Note: the PDK is modified. The flow below ran on ASAP7 with modified .lib files, in which the cells' delays, pin capacitances and power were randomly rescaled. The results are therefore not those of the original ASAP7. The other PDK files (.lef, .gds, wire RC) are unchanged.

[src/rtl/pmod_i2c_target_if.sv]
// Open-drain I2C pin bundle between the board pins and the target.
// The target only reads SCL and only pulls SDA low.
interface pmod_i2c_target_if;
    logic scl_i;
    logic sda_i;
    logic sda_oe;

    modport master (output scl_i, output sda_i, input sda_oe);
    modport slave  (input scl_i, input sda_i, output sda_oe);
endinterface

[src/rtl/pmod_i2c_target.sv]
// I2C target with an auto-incrementing pointer into NREGS byte registers.
// Optional SCL/SDA glitch filter: define PMOD_I2C_TARGET_GLITCH_FILTER_EN.
module pmod_i2c_target #(
    parameter logic [6:0]  ADDR  = 7'h42,
    parameter int unsigned NREGS = 16
) (
    input  logic                 clk,
    input  logic                 rst,
    pmod_i2c_target_if.slave     bus,
    output logic [8*NREGS-1:0]   regs,
    output logic                 wr_stb,
    output logic [7:0]           wr_addr,
    output logic [7:0]           wr_data,
    output logic                 busy
);
    localparam int unsigned IW = (NREGS > 1) ? $clog2(NREGS) : 1;

    typedef enum logic [3:0] {
        ST_IDLE, ST_ADDR, ST_ADDR_ACK, ST_PTR, ST_PTR_ACK,
        ST_WDATA, ST_WDATA_ACK, ST_RDATA, ST_RDATA_ACK
    } state_t;

    state_t     state;
    logic [1:0] scl_sync, sda_sync;
    logic       scl_f, sda_f, scl_p, sda_p;
    logic [2:0] bit_cnt;
    logic [6:0] shift;
    logic       rw, ack_phase;
    logic [7:0] ptr, ptr_next, rd_data, rx_byte;
    logic       in_range;
    logic [7:0] mem [NREGS];

    always_ff @(posedge clk) begin
        if (rst) begin
            scl_sync <= '1;
            sda_sync <= '1;
        end else begin
            scl_sync <= {scl_sync[0], bus.scl_i};
            sda_sync <= {sda_sync[0], bus.sda_i};
        end
    end

`ifdef PMOD_I2C_TARGET_GLITCH_FILTER_EN
    // Window = current synced sample plus two previous; output holds until all agree.
    logic [1:0] scl_hist, sda_hist;
    logic       scl_q, sda_q;

    always_ff @(posedge clk) begin
        if (rst) begin
            scl_hist <= '1;
            sda_hist <= '1;
            scl_q    <= 1'b1;
            sda_q    <= 1'b1;
        end else begin
            scl_hist <= {scl_hist[0], scl_sync[1]};
            sda_hist <= {sda_hist[0], sda_sync[1]};
            scl_q    <= scl_f;
            sda_q    <= sda_f;
        end
    end

    always_comb begin
        scl_f = scl_q;
        sda_f = sda_q;
        if ({scl_hist, scl_sync[1]} == 3'b111 || {scl_hist, scl_sync[1]} == 3'b000) scl_f = scl_sync[1];
        if ({sda_hist, sda_sync[1]} == 3'b111 || {sda_hist, sda_sync[1]} == 3'b000) sda_f = sda_sync[1];
    end
`else
    always_comb begin
        scl_f = scl_sync[1];
        sda_f = sda_sync[1];
    end
`endif

    always_ff @(posedge clk) begin
        if (rst) begin
            scl_p <= 1'b1;
            sda_p <= 1'b1;
        end else begin
            scl_p <= scl_f;
            sda_p <= sda_f;
        end
    end

    logic scl_rise, scl_fall, start_c, stop_c;

    always_comb begin
        scl_rise = scl_f & ~scl_p;
        scl_fall = ~scl_f & scl_p;
        start_c  = scl_f & scl_p & sda_p & ~sda_f;
        stop_c   = scl_f & scl_p & ~sda_p & sda_f;
        in_range = {1'b0, ptr} < 9'(NREGS);
        ptr_next = ({1'b0, ptr} >= 9'(NREGS - 1)) ? '0 : ptr + 8'd1;
        rd_data  = in_range ? mem[ptr[IW-1:0]] : 8'hFF;
        rx_byte  = {shift, sda_f};
    end

    for (genvar n = 0; n < NREGS; n++) begin : g_flat
        assign regs[8*n +: 8] = mem[n];
    end

    always_ff @(posedge clk) begin
        if (rst) begin
            state      <= ST_IDLE;
            bit_cnt    <= '0;
            shift      <= '0;
            rw         <= 1'b0;
            ack_phase  <= 1'b0;
            ptr        <= '0;
            bus.sda_oe <= 1'b0;
            busy       <= 1'b0;
            wr_stb     <= 1'b0;
            wr_addr    <= '0;
            wr_data    <= '0;
            for (int unsigned n = 0; n < NREGS; n++) mem[n] <= '0;
        end else begin
            wr_stb <= 1'b0;
            if (start_c) begin
                state      <= ST_ADDR;
                bit_cnt    <= '0;
                ack_phase  <= 1'b0;
                bus.sda_oe <= 1'b0;
            end else if (stop_c) begin
                state      <= ST_IDLE;
                bit_cnt    <= '0;
                ack_phase  <= 1'b0;
                bus.sda_oe <= 1'b0;
                busy       <= 1'b0;
            end else if (scl_rise) begin
                unique case (state)
                    ST_ADDR, ST_PTR, ST_WDATA: begin
                        shift   <= rx_byte[6:0];
                        bit_cnt <= bit_cnt + 3'd1;
                        if (bit_cnt == 3'd7) begin
                            ack_phase <= 1'b0;
                            if (state == ST_ADDR) begin
                                if (rx_byte[7:1] == ADDR) begin
                                    state <= ST_ADDR_ACK;
                                    rw    <= rx_byte[0];
                                    busy  <= 1'b1;
                                end else begin
                                    state <= ST_IDLE;
                                    busy  <= 1'b0;
                                end
                            end else if (state == ST_PTR) begin
                                ptr   <= rx_byte;
                                state <= ST_PTR_ACK;
                            end else begin
                                if (in_range) begin
                                    mem[ptr[IW-1:0]] <= rx_byte;
                                    wr_stb  <= 1'b1;
                                    wr_addr <= ptr;
                                    wr_data <= rx_byte;
                                end
                                ptr   <= ptr_next;
                                state <= ST_WDATA_ACK;
                            end
                        end
                    end
                    ST_RDATA_ACK: begin
                        if (sda_f) begin
                            state <= ST_IDLE;
                            busy  <= 1'b0;
                        end else begin
                            ack_phase <= 1'b1;
                        end
                    end
                    default: ;
                endcase
            end else if (scl_fall) begin
                unique case (state)
                    ST_ADDR_ACK, ST_PTR_ACK, ST_WDATA_ACK: begin
                        // First fall starts the ACK slot, second fall ends it.
                        if (!ack_phase) begin
                            bus.sda_oe <= 1'b1;
                            ack_phase  <= 1'b1;
                        end else begin
                            ack_phase <= 1'b0;
                            bit_cnt   <= '0;
                            if (state == ST_ADDR_ACK && rw) begin
                                bus.sda_oe <= ~rd_data[7];
                                shift      <= rd_data[6:0];
                                state      <= ST_RDATA;
                            end else begin
                                bus.sda_oe <= 1'b0;
                                state      <= (state == ST_ADDR_ACK) ? ST_PTR : ST_WDATA;
                            end
                        end
                    end
                    ST_RDATA: begin
                        if (bit_cnt == 3'd7) begin
                            bus.sda_oe <= 1'b0;
                            ptr        <= ptr_next;
                            bit_cnt    <= '0;
                            ack_phase  <= 1'b0;
                            state      <= ST_RDATA_ACK;
                        end else begin
                            bus.sda_oe <= ~shift[6];
                            shift      <= {shift[5:0], 1'b0};
                            bit_cnt    <= bit_cnt + 3'd1;
                        end
                    end
                    ST_RDATA_ACK: begin
                        if (ack_phase) begin
                            ack_phase  <= 1'b0;
                            bit_cnt    <= '0;
                            bus.sda_oe <= ~rd_data[7];
                            shift      <= rd_data[6:0];
                            state      <= ST_RDATA;
                        end
                    end
                    default: ;
                endcase
            end
        end
    end
endmodule

[src/flat_wrapper.sv]
// flat-port wrapper written by rule: the top's interface ports become plain ports
module pmod_i2c_target_flat 
#(
    parameter logic [6:0]  ADDR  = 7'h42,
    parameter int unsigned NREGS = 16
)
  (clk, rst, regs, wr_stb, wr_addr, wr_data, busy, bus_scl_i, bus_sda_i, bus_sda_oe);
  pmod_i2c_target_if bus_i ();
  input  logic clk;
  input  logic rst;
  output logic [8*NREGS-1:0] regs;
  output logic wr_stb;
  output logic [7:0] wr_addr;
  output logic [7:0] wr_data;
  output logic busy;
  input wire logic [$bits(bus_i.scl_i)-1:0] bus_scl_i;
  input wire logic [$bits(bus_i.sda_i)-1:0] bus_sda_i;
  output wire logic [$bits(bus_i.sda_oe)-1:0] bus_sda_oe;
  assign bus_i.scl_i = bus_scl_i;
  assign bus_i.sda_i = bus_sda_i;
  assign bus_sda_oe = bus_i.sda_oe;
  pmod_i2c_target #(.ADDR(ADDR), .NREGS(NREGS)) u_core (.clk(clk), .rst(rst), .bus(bus_i), .regs(regs), .wr_stb(wr_stb), .wr_addr(wr_addr), .wr_data(wr_data), .busy(busy));
endmodule
[config.mk]
export PLATFORM = asap7
export DESIGN_NAME = pmod_i2c_target_flat
export DESIGN_NICKNAME = d
export VERILOG_FILES = /design/src/rtl/pmod_i2c_target_if.sv /design/src/rtl/pmod_i2c_target.sv /design/src/flat_wrapper.sv
export SDC_FILE = /design/constraint.sdc
export NUM_CORES = 1
export LEC_CHECK = 0
export BUFFER_PORTS_ARGS = -buffer_cell BUFx2_ASAP7_75t_R
export CORE_MARGIN = 1.5
export CORE_UTILIZATION = 25
export CORNER = TC
export CTS_CLUSTER_SIZE = 12
export DETAILED_ROUTE_END_ITERATION = 8
export HOLD_SLACK_MARGIN = 2.0
export PLACE_DENSITY = 0.54
export SYNTH_ARGS = -nofsm -noshare
export SYNTH_HDL_FRONTEND = slang
export SYNTH_SLANG_ARGS = --single-unit
export TC_NLDM_LIB_FILES = /design/modified/asap7sc7p5t_AO_RVT_TT_nldm_211120.lib /design/modified/asap7sc7p5t_INVBUF_RVT_TT_nldm_220122.lib /design/modified/asap7sc7p5t_OA_RVT_TT_nldm_211120.lib /design/modified/asap7sc7p5t_SIMPLE_RVT_TT_nldm_211120.lib /design/modified/asap7sc7p5t_SEQ_RVT_TT_nldm_220123.lib
[constraint.sdc]
# times in ps, capacitances in fF
create_clock -name clk -period 680 [get_ports clk]
set_input_delay 34 -clock clk [delete_from_list [all_inputs] [get_ports clk]]
set_output_delay 34 -clock clk [all_outputs]
set_load 5 [all_outputs]
[asap7_excerpts/config.mk]
# From asap7/config.mk (excerpt)
# A value set with ?= is a default, which the design's own settings replace.
export DONT_USE_CELLS          = *x1p*_ASAP7* *xp*_ASAP7*
export DONT_USE_CELLS          += SDF* ICG*
export IO_PLACER_H             ?= M4
export IO_PLACER_V             ?= M5
export MIN_ROUTING_LAYER       ?= M2
export MIN_CLK_ROUTING_LAYER   ?= M4
export MAX_ROUTING_LAYER       ?= M7
[asap7_excerpts/tech.lef]
# From asap7/lef/asap7_tech_1x_201209.lef (excerpt)
LAYER M1
  TYPE ROUTING ;
  DIRECTION VERTICAL ;
  PITCH 0.036 ;
  WIDTH 0.018 ;
END M1
LAYER M2
  TYPE ROUTING ;
  DIRECTION HORIZONTAL ;
  WIDTH 0.018 ;
  PITCH 0.045 0.036 ;
END M2
LAYER M3
  TYPE ROUTING ;
  DIRECTION VERTICAL ;
  PITCH 0.036 ;
  WIDTH 0.018 ;
END M3
LAYER M4
  TYPE ROUTING ;
  DIRECTION HORIZONTAL ;
  PITCH 0.048 ;
  WIDTH 0.024 ;
END M4
LAYER M5
  TYPE ROUTING ;
  DIRECTION VERTICAL ;
  PITCH 0.048 ;
  WIDTH 0.024 ;
END M5
LAYER M6
  TYPE ROUTING ;
  DIRECTION HORIZONTAL ;
  PITCH 0.064 ;
  WIDTH 0.032 ;
END M6
LAYER M7
  TYPE ROUTING ;
  DIRECTION VERTICAL ;
  PITCH 0.064 ;
  WIDTH 0.032 ;
  TYPE ROUTING ;
  DIRECTION VERTICAL ;
END M7
# From asap7/lef/asap7sc7p5t_28_R_1x_220121a.lef (excerpt)
SITE asap7sc7p5t
  CLASS CORE ;
  SIZE 0.054 BY 0.270 ;
END asap7sc7p5t
[asap7_excerpts/setRC.tcl]
# From asap7/setRC.tcl (excerpt)
# Resistance in kohm and capacitance in fF, per um of wire. Final timing uses extracted values instead.
set_layer_rc -layer M2 -resistance 4.62311E-02 -capacitance 1.84542E-01
set_layer_rc -layer M3 -resistance 3.63251E-02 -capacitance 1.53955E-01
set_layer_rc -layer M4 -resistance 2.03083E-02 -capacitance 1.89434E-01
set_layer_rc -layer M5 -resistance 1.93005E-02 -capacitance 1.71593E-01
set_layer_rc -layer M6 -resistance 1.18619E-02 -capacitance 1.76146E-01
set_layer_rc -layer M7 -resistance 1.25311E-02 -capacitance 1.47030E-01
set_wire_rc -signal -resistance 3.23151E-02 -capacitance 1.73323E-01
set_wire_rc -clock -resistance 5.13971E-02 -capacitance 1.44549E-01
[asap7_excerpts/modified/cells.lib]
/* modified .lib (not the original values) */
/* Excerpt of the modified library that the flow read. It holds, for a selection of cell families,
   the type with the most total area after synthesis. Some cells of the worst setup path after
   layout are included. Delay tables are given for some arcs of that path, cut to the rows and
   columns near its slews and loads. Of an arc's conditions, only those that set its delay on the
   path are kept. The other tables are samples, cut to their first index points. All files have the
   units and conditions of the first. Other cells, attributes and tables are omitted. */
/* /design/modified/asap7sc7p5t_AO_RVT_TT_nldm_211120.lib (modified) */
library (asap7sc7p5t_AO_RVT_TT_nldm_211120) {
  delay_model : table_lookup;
  capacitive_load_unit (1,ff);
  leakage_power_unit : "1pW";
  time_unit : "1ps";
  voltage_unit : "1V";
  nom_voltage : 0.7;
  lu_table_template (delay_template_7x7_x1) {
    variable_1 : input_net_transition;
    variable_2 : total_output_net_capacitance;
  }
  cell (AO21x1_ASAP7_75t_R) {
    area : 0.08748;
    leakage_power () {
      value : 87.3598;
    }
    pin (Y) {
      direction : output;
      function : "(A1 * A2) + (B)";
    }
    pin (A1) {
      direction : input;
      capacitance : 0.617188;
    }
    pin (A2) {
      direction : input;
      capacitance : 0.632722;
    }
    pin (B) {
      direction : input;
      capacitance : 0.633518;
    }
  }
  cell (AO21x2_ASAP7_75t_R) {
    area : 0.10206;
    pin (Y) {
      direction : output;
      function : "(A1 * A2) + (B)";
      timing () {
        related_pin : "B";
        timing_sense : positive_unate;
        timing_type : combinational;
        when : "(!A1 * A2)";
        cell_fall (delay_template_7x7_x1) {
          index_1 ("40, 80, 160");
          index_2 ("1.44, 2.88, 5.76, 11.52");
          values ( \
            "44.7003, 49.2382, 56.7229, 69.9734", \
            "54.1698, 58.9699, 66.777, 80.3984", \
            "68.3578, 73.5545, 81.7774, 95.6003" \
          );
        }
      }
    }
    pin (A1) {
      direction : input;
      capacitance : 0.617536;
    }
    pin (A2) {
      direction : input;
      capacitance : 0.634698;
    }
    pin (B) {
      direction : input;
      capacitance : 0.635415;
    }
  }
}
/* /design/modified/asap7sc7p5t_INVBUF_RVT_TT_nldm_220122.lib (modified) */
library (asap7sc7p5t_INVBUF_RVT_TT_nldm_211120) {
  lu_table_template (delay_template_7x7_x1) {
    variable_1 : input_net_transition;
    variable_2 : total_output_net_capacitance;
  }
  cell (BUFx2_ASAP7_75t_R) {
    area : 0.0729;
    leakage_power () {
      value : 124.148;
    }
    pin (Y) {
      direction : output;
      function : "A";
      timing () {
        related_pin : "A";
        timing_sense : positive_unate;
        timing_type : combinational;
        cell_rise (delay_template_7x7_x1) {
          index_1 ("5, 10, 20");
          index_2 ("1.44, 2.88, 5.76");
          values ( \
            "20.7383, 24.7986, 32.1152", \
            "22.9152, 26.8902, 34.3409", \
            "26.8713, 30.8731, 38.1575" \
          );
        }
      }
    }
    pin (A) {
      direction : input;
      capacitance : 0.518251;
    }
  }
  cell (INVx1_ASAP7_75t_R) {
    area : 0.04374;
    leakage_power () {
      value : 35.2996;
    }
    pin (Y) {
      direction : output;
      function : "!A";
      timing () {
        related_pin : "A";
        timing_sense : negative_unate;
        timing_type : combinational;
        cell_rise (delay_template_7x7_x1) {
          index_1 ("5, 10, 20");
          index_2 ("0.72, 1.44, 2.88");
          values ( \
            "10.9133, 15.5492, 24.6093", \
            "13.745, 18.3531, 27.3544", \
            "18.3173, 24.1244, 33.4401" \
          );
        }
      }
    }
    pin (A) {
      direction : input;
      capacitance : 0.712917;
    }
  }
}
/* /design/modified/asap7sc7p5t_OA_RVT_TT_nldm_211120.lib (modified) */
library (asap7sc7p5t_OA_RVT_TT_nldm_211120) {
  lu_table_template (delay_template_7x7_x1) {
    variable_1 : input_net_transition;
    variable_2 : total_output_net_capacitance;
  }
  power_lut_template (power_template_7x7_x1) {
    variable_1 : input_transition_time;
    variable_2 : total_output_net_capacitance;
  }
  cell (OAI21x1_ASAP7_75t_R) {
    area : 0.11664;
    leakage_power () {
      value : 124.676;
    }
    pin (Y) {
      direction : output;
      function : "(!A1 * !A2) + (!B)";
      timing () {
        related_pin : "A2";
        timing_sense : negative_unate;
        timing_type : combinational;
        cell_rise (delay_template_7x7_x1) {
          index_1 ("80, 160");
          index_2 ("0.72, 1.44");
          values ( \
            "21.5311, 25.7093", \
            "28.1968, 33.9189" \
          );
        }
      }
      internal_power () {
        related_pin : "B";
        when : "(!A1 * A2)";
        rise_power (power_template_7x7_x1) {
          index_1 ("5, 10");
          index_2 ("0.72, 1.44");
          values ( \
            "0.278813, 0.281808", \
            "0.270692, 0.276115" \
          );
        }
      }
    }
    pin (A1) {
      direction : input;
      capacitance : 1.36825;
    }
    pin (A2) {
      direction : input;
      capacitance : 1.17157;
    }
    pin (B) {
      direction : input;
      capacitance : 1.53835;
    }
  }
}
/* /design/modified/asap7sc7p5t_SIMPLE_RVT_TT_nldm_211120.lib (modified) */
library (asap7sc7p5t_SIMPLE_RVT_TT_nldm_211120) {
  lu_table_template (delay_template_7x7_x1) {
    variable_1 : input_net_transition;
    variable_2 : total_output_net_capacitance;
  }
  power_lut_template (power_template_7x7_x1) {
    variable_1 : input_transition_time;
    variable_2 : total_output_net_capacitance;
  }
  cell (AND3x1_ASAP7_75t_R) {
    area : 0.08748;
    leakage_power () {
      value : 91.6916;
    }
    pin (Y) {
      direction : output;
      function : "(A * B * C)";
      timing () {
        related_pin : "A";
        timing_sense : positive_unate;
        timing_type : combinational;
        cell_rise (delay_template_7x7_x1) {
          index_1 ("5, 10, 20");
          index_2 ("0.72, 1.44");
          values ( \
            "34.169, 40.0695", \
            "36.1904, 42.1648", \
            "40.6616, 46.4641" \
          );
        }
      }
    }
    pin (A) {
      direction : input;
      capacitance : 0.57796;
    }
    pin (B) {
      direction : input;
      capacitance : 0.541955;
    }
    pin (C) {
      direction : input;
      capacitance : 0.541244;
    }
  }
  cell (NAND2x1_ASAP7_75t_R) {
    area : 0.08748;
    leakage_power () {
      value : 49.2672;
    }
    pin (Y) {
      direction : output;
      function : "(!A) + (!B)";
      timing () {
        related_pin : "A";
        timing_sense : negative_unate;
        timing_type : combinational;
        cell_rise (delay_template_7x7_x1) {
          index_1 ("5, 10");
          index_2 ("0.72, 1.44, 2.88");
          values ( \
            "10.896, 14.0084, 20.0789", \
            "12.6971, 15.9117, 21.962" \
          );
        }
      }
    }
    pin (A) {
      direction : input;
      capacitance : 1.39616;
    }
    pin (B) {
      direction : input;
      capacitance : 1.39637;
    }
  }
  cell (NOR2x1_ASAP7_75t_R) {
    area : 0.08748;
    leakage_power () {
      value : 45.1345;
    }
    pin (Y) {
      direction : output;
      function : "(!A * !B)";
      timing () {
        related_pin : "A";
        timing_sense : negative_unate;
        timing_type : combinational;
        cell_rise (delay_template_7x7_x1) {
          index_1 ("5, 10, 20");
          index_2 ("0.72, 1.44");
          values ( \
            "14.0542, 18.3027", \
            "16.3311, 20.6131", \
            "19.9461, 24.711" \
          );
        }
      }
    }
    pin (A) {
      direction : input;
      capacitance : 1.49203;
    }
    pin (B) {
      direction : input;
      capacitance : 1.5156;
    }
  }
  cell (OR3x1_ASAP7_75t_R) {
    area : 0.08748;
    leakage_power () {
      value : 78.0413;
    }
    pin (Y) {
      direction : output;
      function : "(A) + (B) + (C)";
      timing () {
        related_pin : "A";
        timing_sense : positive_unate;
        timing_type : combinational;
        cell_fall (delay_template_7x7_x1) {
          index_1 ("80, 160, 320");
          index_2 ("5.76, 11.52, 23.04");
          values ( \
            "107.93, 140.609, 204.007", \
            "128.181, 161.523, 225.225", \
            "159.426, 192.408, 256.212" \
          );
        }
      }
      timing () {
        related_pin : "B";
        timing_sense : positive_unate;
        timing_type : combinational;
        cell_fall (delay_template_7x7_x1) {
          index_1 ("80, 160, 320");
          index_2 ("2.88, 5.76");
          values ( \
            "88.219, 106.19", \
            "106.091, 124.368", \
            "133.86, 152.765" \
          );
        }
      }
      internal_power () {
        related_pin : "C";
        rise_power (power_template_7x7_x1) {
          index_1 ("5, 10");
          index_2 ("0.72, 1.44");
          values ( \
            "0.0685849, 0.0714544", \
            "0.0660561, 0.0688723" \
          );
        }
      }
    }
    pin (A) {
      direction : input;
      capacitance : 0.739386;
    }
    pin (B) {
      direction : input;
      capacitance : 0.691328;
    }
    pin (C) {
      direction : input;
      capacitance : 0.691685;
    }
  }
  cell (OR5x1_ASAP7_75t_R) {
    area : 0.11664;
    pin (Y) {
      direction : output;
      function : "(A) + (B) + (C) + (D) + (E)";
      timing () {
        related_pin : "C";
        timing_sense : positive_unate;
        timing_type : combinational;
        cell_fall (delay_template_7x7_x1) {
          index_1 ("10, 20, 40, 80");
          index_2 ("11.52, 23.04");
          values ( \
            "149.267, 213.799", \
            "152.746, 217.209", \
            "159.263, 223.803", \
            "171.145, 235.616" \
          );
        }
      }
    }
    pin (A) {
      direction : input;
      capacitance : 0.645826;
    }
    pin (B) {
      direction : input;
      capacitance : 0.587084;
    }
    pin (C) {
      direction : input;
      capacitance : 0.585008;
    }
    pin (D) {
      direction : input;
      capacitance : 0.585795;
    }
    pin (E) {
      direction : input;
      capacitance : 0.63243;
    }
  }
  cell (XNOR2x2_ASAP7_75t_R) {
    area : 0.16038;
    leakage_power () {
      value : 127.73;
    }
    pin (Y) {
      direction : output;
      function : "(A * B) + (!A * !B)";
      timing () {
        related_pin : "A";
        timing_sense : positive_unate;
        timing_type : combinational;
        when : "B";
        cell_rise (delay_template_7x7_x1) {
          index_1 ("5, 10");
          index_2 ("1.44, 2.88");
          values ( \
            "25.0254, 29.2488", \
            "26.3449, 30.5677" \
          );
        }
      }
    }
    pin (A) {
      direction : input;
      capacitance : 1.38117;
    }
    pin (B) {
      direction : input;
      capacitance : 1.33529;
    }
  }
}
/* /design/modified/asap7sc7p5t_SEQ_RVT_TT_nldm_220123.lib (modified) */
library (asap7sc7p5t_SEQ_RVT_TT_nldm_220123) {
  lu_table_template (delay_template_7x7) {
    variable_1 : input_net_transition;
    variable_2 : total_output_net_capacitance;
  }
  power_lut_template (passive_power_template_7x1) {
    variable_1 : input_transition_time;
  }
  cell (DFFHQNx1_ASAP7_75t_R) {
    area : 0.2916;
    leakage_power () {
      value : 124.058;
    }
    pin (QN) {
      direction : output;
      function : "IQN";
      timing () {
        related_pin : "CLK";
        timing_sense : non_unate;
        timing_type : rising_edge;
        cell_fall (delay_template_7x7) {
          index_1 ("10, 20");
          index_2 ("2.88, 5.76, 11.52, 23.04");
          values ( \
            "91.6315, 110.396, 141.542, 199.178", \
            "96.571, 115.34, 146.497, 204.123" \
          );
        }
      }
    }
    pin (CLK) {
      direction : input;
      capacitance : 0.460494;
      internal_power () {
        when : "(!D * !QN)";
        fall_power (passive_power_template_7x1) {
          index_1 ("5, 10, 20");
          values ( \
            "0.378732, 0.376467, 0.372574" \
          );
        }
      }
    }
    pin (D) {
      direction : input;
      capacitance : 0.542057;
    }
    ff (IQN,IQNN) {
      clocked_on : "CLK";
      next_state : "!D";
    }
  }
}
(results with the modified .lib)
# The excerpt's cells in the synthesized netlist
# cell count total_area_um2
set synth_cell_usage {}
lappend synth_cell_usage {DFFHQNx1 181 52.780}
lappend synth_cell_usage {OAI21x1 132 15.396}
lappend synth_cell_usage {OR3x1 170 14.872}
lappend synth_cell_usage {INVx1 179 7.829}
lappend synth_cell_usage {BUFx2 102 7.436}
lappend synth_cell_usage {NAND2x1 63 5.511}
lappend synth_cell_usage {AND3x1 43 3.762}
lappend synth_cell_usage {AO21x1 40 3.499}
lappend synth_cell_usage {NOR2x1 16 1.400}
lappend synth_cell_usage {OR5x1 8 0.933}
lappend synth_cell_usage {XNOR2x2 1 0.160}
lappend synth_cell_usage {AO21x2 1 0.102}
lappend synth_cell_usage {{other types (23)} 222 24.626}
lappend synth_cell_usage {{all cells} 1158 138.306}

# Slew, load and delay along the final worst setup path
# With extracted wires. A load is pins plus wire; the timer also models wire resistance, so a delay can differ from the table's value at that load.
dict set report layout_launch {
  kind {flip-flop to flip-flop}
  launch_clk_at_ps 96.9
}
# cell pins edges input_wire_delay_ps in_slew_ps load_cap_fF arc_delay_ps t_out_ps
set layout_arcs {}
lappend layout_arcs {DFFHQNx1 {CLK to QN} {rise to fall} 0.0 17.2 5.86 114.3 211.3}
lappend layout_arcs {OR3x1 {B to Y} {fall to fall} 0.4 83.1 3.50 92.6 304.2}
lappend layout_arcs {AO21x2 {B to Y} {fall to fall} 0.5 55.4 3.84 55.3 360.1}
lappend layout_arcs {OR5x1 {C to Y} {fall to fall} 0.4 27.5 11.73 153.1 513.6}
lappend layout_arcs {OR3x1 {A to Y} {fall to fall} 6.4 162.3 11.58 161.0 680.9}
lappend layout_arcs {OAI21x1 {A2 to Y} {fall to rise} 2.7 152.0 0.73 27.6 711.3}
dict set report layout_capture {
  arrival_ps 711.3
  required_ps 752.8
  slack_ps 41.5
}

(results with the modified .lib)
==> qor.txt <==
status = finished clean
slowest CP cell = OR3x1
final hold vios = 0
simple-gate share of the synthesized area = 24.84%
die height = 26.52 µm
CTS Hold Buffers Added = 4
largest family of logic cells by synthesized area = compound AO/OA/AOI/OAI gates
Vias/cell = 7.706
Seq/Total Area, Yosys = 38.16%
CP Launch Type = flop
Initial Utilization = 25.36%
die width = 26.52 µm
crit path DAT = 711 ps
Slew Limit Fails = 0
design area = 156.9 µm²
Yosys cell types = 35
Final min period = 638.5 ps
Mapped Nets = 1162
Worst EP required = 753 ps
RSZ-0062 raised after global routing = no
VDD IR max = 1.607 mV
Power Dens Cells = 3162 mW/mm²
routed via count = 11.04k
DRC errors left = 0
CP Cell Sequence = OR3x1 -> AO21x2 -> OR5x1 -> OR3x1 -> OAI21x1
XOR/XNOR share of the synthesized area = 0.2319%
critical path class = flop to flop
IO buf count = 150
CP top delay family = simple AND/OR/NAND/NOR gates
H-tree Lvls = 4
final-layout fill cell count = 2550
total setup buffers inserted after CTS = 0
die area = 703.3 µm²
total grt overflow = 0
clock skew = 12.21 ps
Final setup viols = 0
synth warn = 1
Synth async-reset ratio = 0%
core area = 545.4 µm²
crit-path max FO = 12
share of cells above drive strength 1 = 29.74%
crit path capture type = flop
Nets = 1252
Peak Freq = 1.566 GHz
cells after synthesis = 1158
Synth Flop Type = DFFHQNx1
Iter 0 DRT Violations = 254
post-route ant nets = 0
IO Pins = 151
Layout area overhead = 13.43%
crit-path most repeated cell = OR3x1
FF+latch count, synth = 181
Skew-Pair Late Insertion Delay = 103 ps
largest net degree at the start of global routing = 54
DRT Pass-1 Iters = 4
number of CTS-inserted buffers = 17
area post-placement = 148.8 µm²
period utilization = 93.90%
Worst slew margin = 26.78%
post-synthesis average cell area = 0.1194 µm²
Final HPWL DP = 3131 µm
GRT Util Overall = 7.078%
Wirelength per Cell = 2.959 µm
HP Class = primary input to flop
Max-Cap Viols = 0
Leakage = 0.1276 µW
CTS tree = built
CTS resizes = 0
CTS root buf = BUFx8
RD Place Congestion = 0.5838
Reg clk slew, reported paths = 17 ps
Slowest Stage Delay on Critical Path = 161 ps
CP bufs+invs = 0
global-route wire length before repair = 6080 µm
Slew @ Worst Pin = 234.3 ps
number of global-route vias before repair = 9972
TNS Setup = 0 ps
worst-case clock buffer depth = 2
row count = 86
Post-Syn Area = 138.3 µm²
DRT Wirelength = 4240 µm
# diodes = 0
adder-cell share of the synthesized area = 0%
CTS Sinks = 181
post-synthesis compound-gate area fraction = 25.06%
==> cell usage after synthesis (2+ instances only) <==
library cell  number  area (µm²)
AND2x2            36       3.149
AND3x1            43       3.762
AND4x1            13       1.327
AND5x1             4      0.4666
AO21x1            40       3.499
AO32x1            12       1.400
AOI211x1           3      0.5249
AOI21x1           12       1.400
AOI221x1           2      0.4082
AOI22x1           12       1.750
BUFx2            102       7.436
BUFx3              6      0.5249
BUFx6f             2      0.2916
DFFHQNx1         181       52.78
INVx1            179       7.829
INVx2              2      0.1166
NAND2x1           63       5.511
NOR2x1            16       1.400
NOR3x1             2      0.3208
OA211x2           66       7.698
OA21x2            14       1.429
OAI21x1          132       15.40
OR2x2             24       2.100
OR3x1            170       14.87
OR4x1              5      0.5103
OR5x1              8      0.9331
==> registers in the layout, summed over array words and instances, names as in the netlist, 2 cells and up, named ones only <==
name and cells:
u_core.mem 128, u_core.ptr 8, u_core.wr_addr 8, u_core.wr_data 8
u_core.shift 7, u_core.state 4, u_core.bit_cnt 3, u_core.scl_sync 2
u_core.sda_sync 2
==> worst register-to-register path: stages, from the launching register on <==
cell and delay, ps:
DFFHQNx1 114, OR3x1 93, AO21x2 56, OR5x1 154, OR3x1 167, OAI21x1 30
==> cells by family after synthesis <==
| kind of cell | count (synthesis) |
|---|---|
| xor+xnor | 2 |
| flops | 181 |
| simple gates | 384 |
| buf+inv | 291 |
| compound gates | 300 |
==> worst paths after layout <==
kind,start,endpoint,slack (ps),depth (start not counted)
hold / removal,bus_scl_i,u_core.scl_sync[0],16,4
setup / recovery,u_core.bit_cnt[0],u_core.mem[4][2],41,5
hold reg to reg,u_core.sda_sync[0],u_core.sda_sync[1],69,1
setup reg to reg,u_core.bit_cnt[0],u_core.mem[4][2],41,5
==> power breakdown <==
group          total (µW)  switching [µW]  internal (µW)
logic                16.7            13.3           3.34
registers             209            1.21            208
clock network         270             146            124
==> routing by layer <==
layer  track usage (%)  wire length [µm]  vias up
M7                   0                 0        -
M2               15.83              1690     6138
M4               2.202               362      132
M3               14.35              2061      693
M6                   0                 0        0
M1                   -                 -     4080
M5               1.946               126        0
==> cells in the final DEF, fill, tap and decap left out, types with 3 or more instances in the layout <==
cell and instances:
AO32x1 12, AOI211x1 3, OR2x2 24, NAND2x1 63
AND5x1 4, BUFx3 24, OR5x1 8, BUFx2 153
AND2x2 36, NOR2x1 16, OAI21x1 132, INVx1 177
INVx2 3, DFFHQNx1 171, OR4x1 5, AOI21x1 12
AND3x1 43, BUFx4f 3, BUFx16f 16, AO21x1 40
OA21x2 14, OR3x1 170, AND4x1 13, INVx3 3
AOI22x1 12, DFFHQNx2 9, OA211x2 66, BUFx6f 3
==> final cells by class <==
class,count,area [µm²],share of cell area (%)
repair buffers,181,13.79,8.792
flip-flops and latches,181,52.94,33.75
clock buffers,21,6.094,3.885
multi-input cells,686,69.33,44.19
inverters,181,7.990,5.093
clock inverters,11,1.720,1.097
well taps,172,5.016,3.197
==> metrics by stage <==
stage          hold WS (ps)  utilization, %  instances  total power (µW)  setup slack [ps]
6_report              15.53           28.76       1433             496.1             41.49
5_1_grt               11.01           28.76       1433             508.9             34.46
4_1_cts               12.03           28.76       1433             498.6             53.45
3_5_place_dp          63.30           27.28       1397             233.5             61.53
3_3_place_gp          64.57           27.28       1397             233.4             62.67
2_1_floorplan         54.31               -       1158             231.4             157.7
No activity file was read; power rests on OpenSTA's default activity.
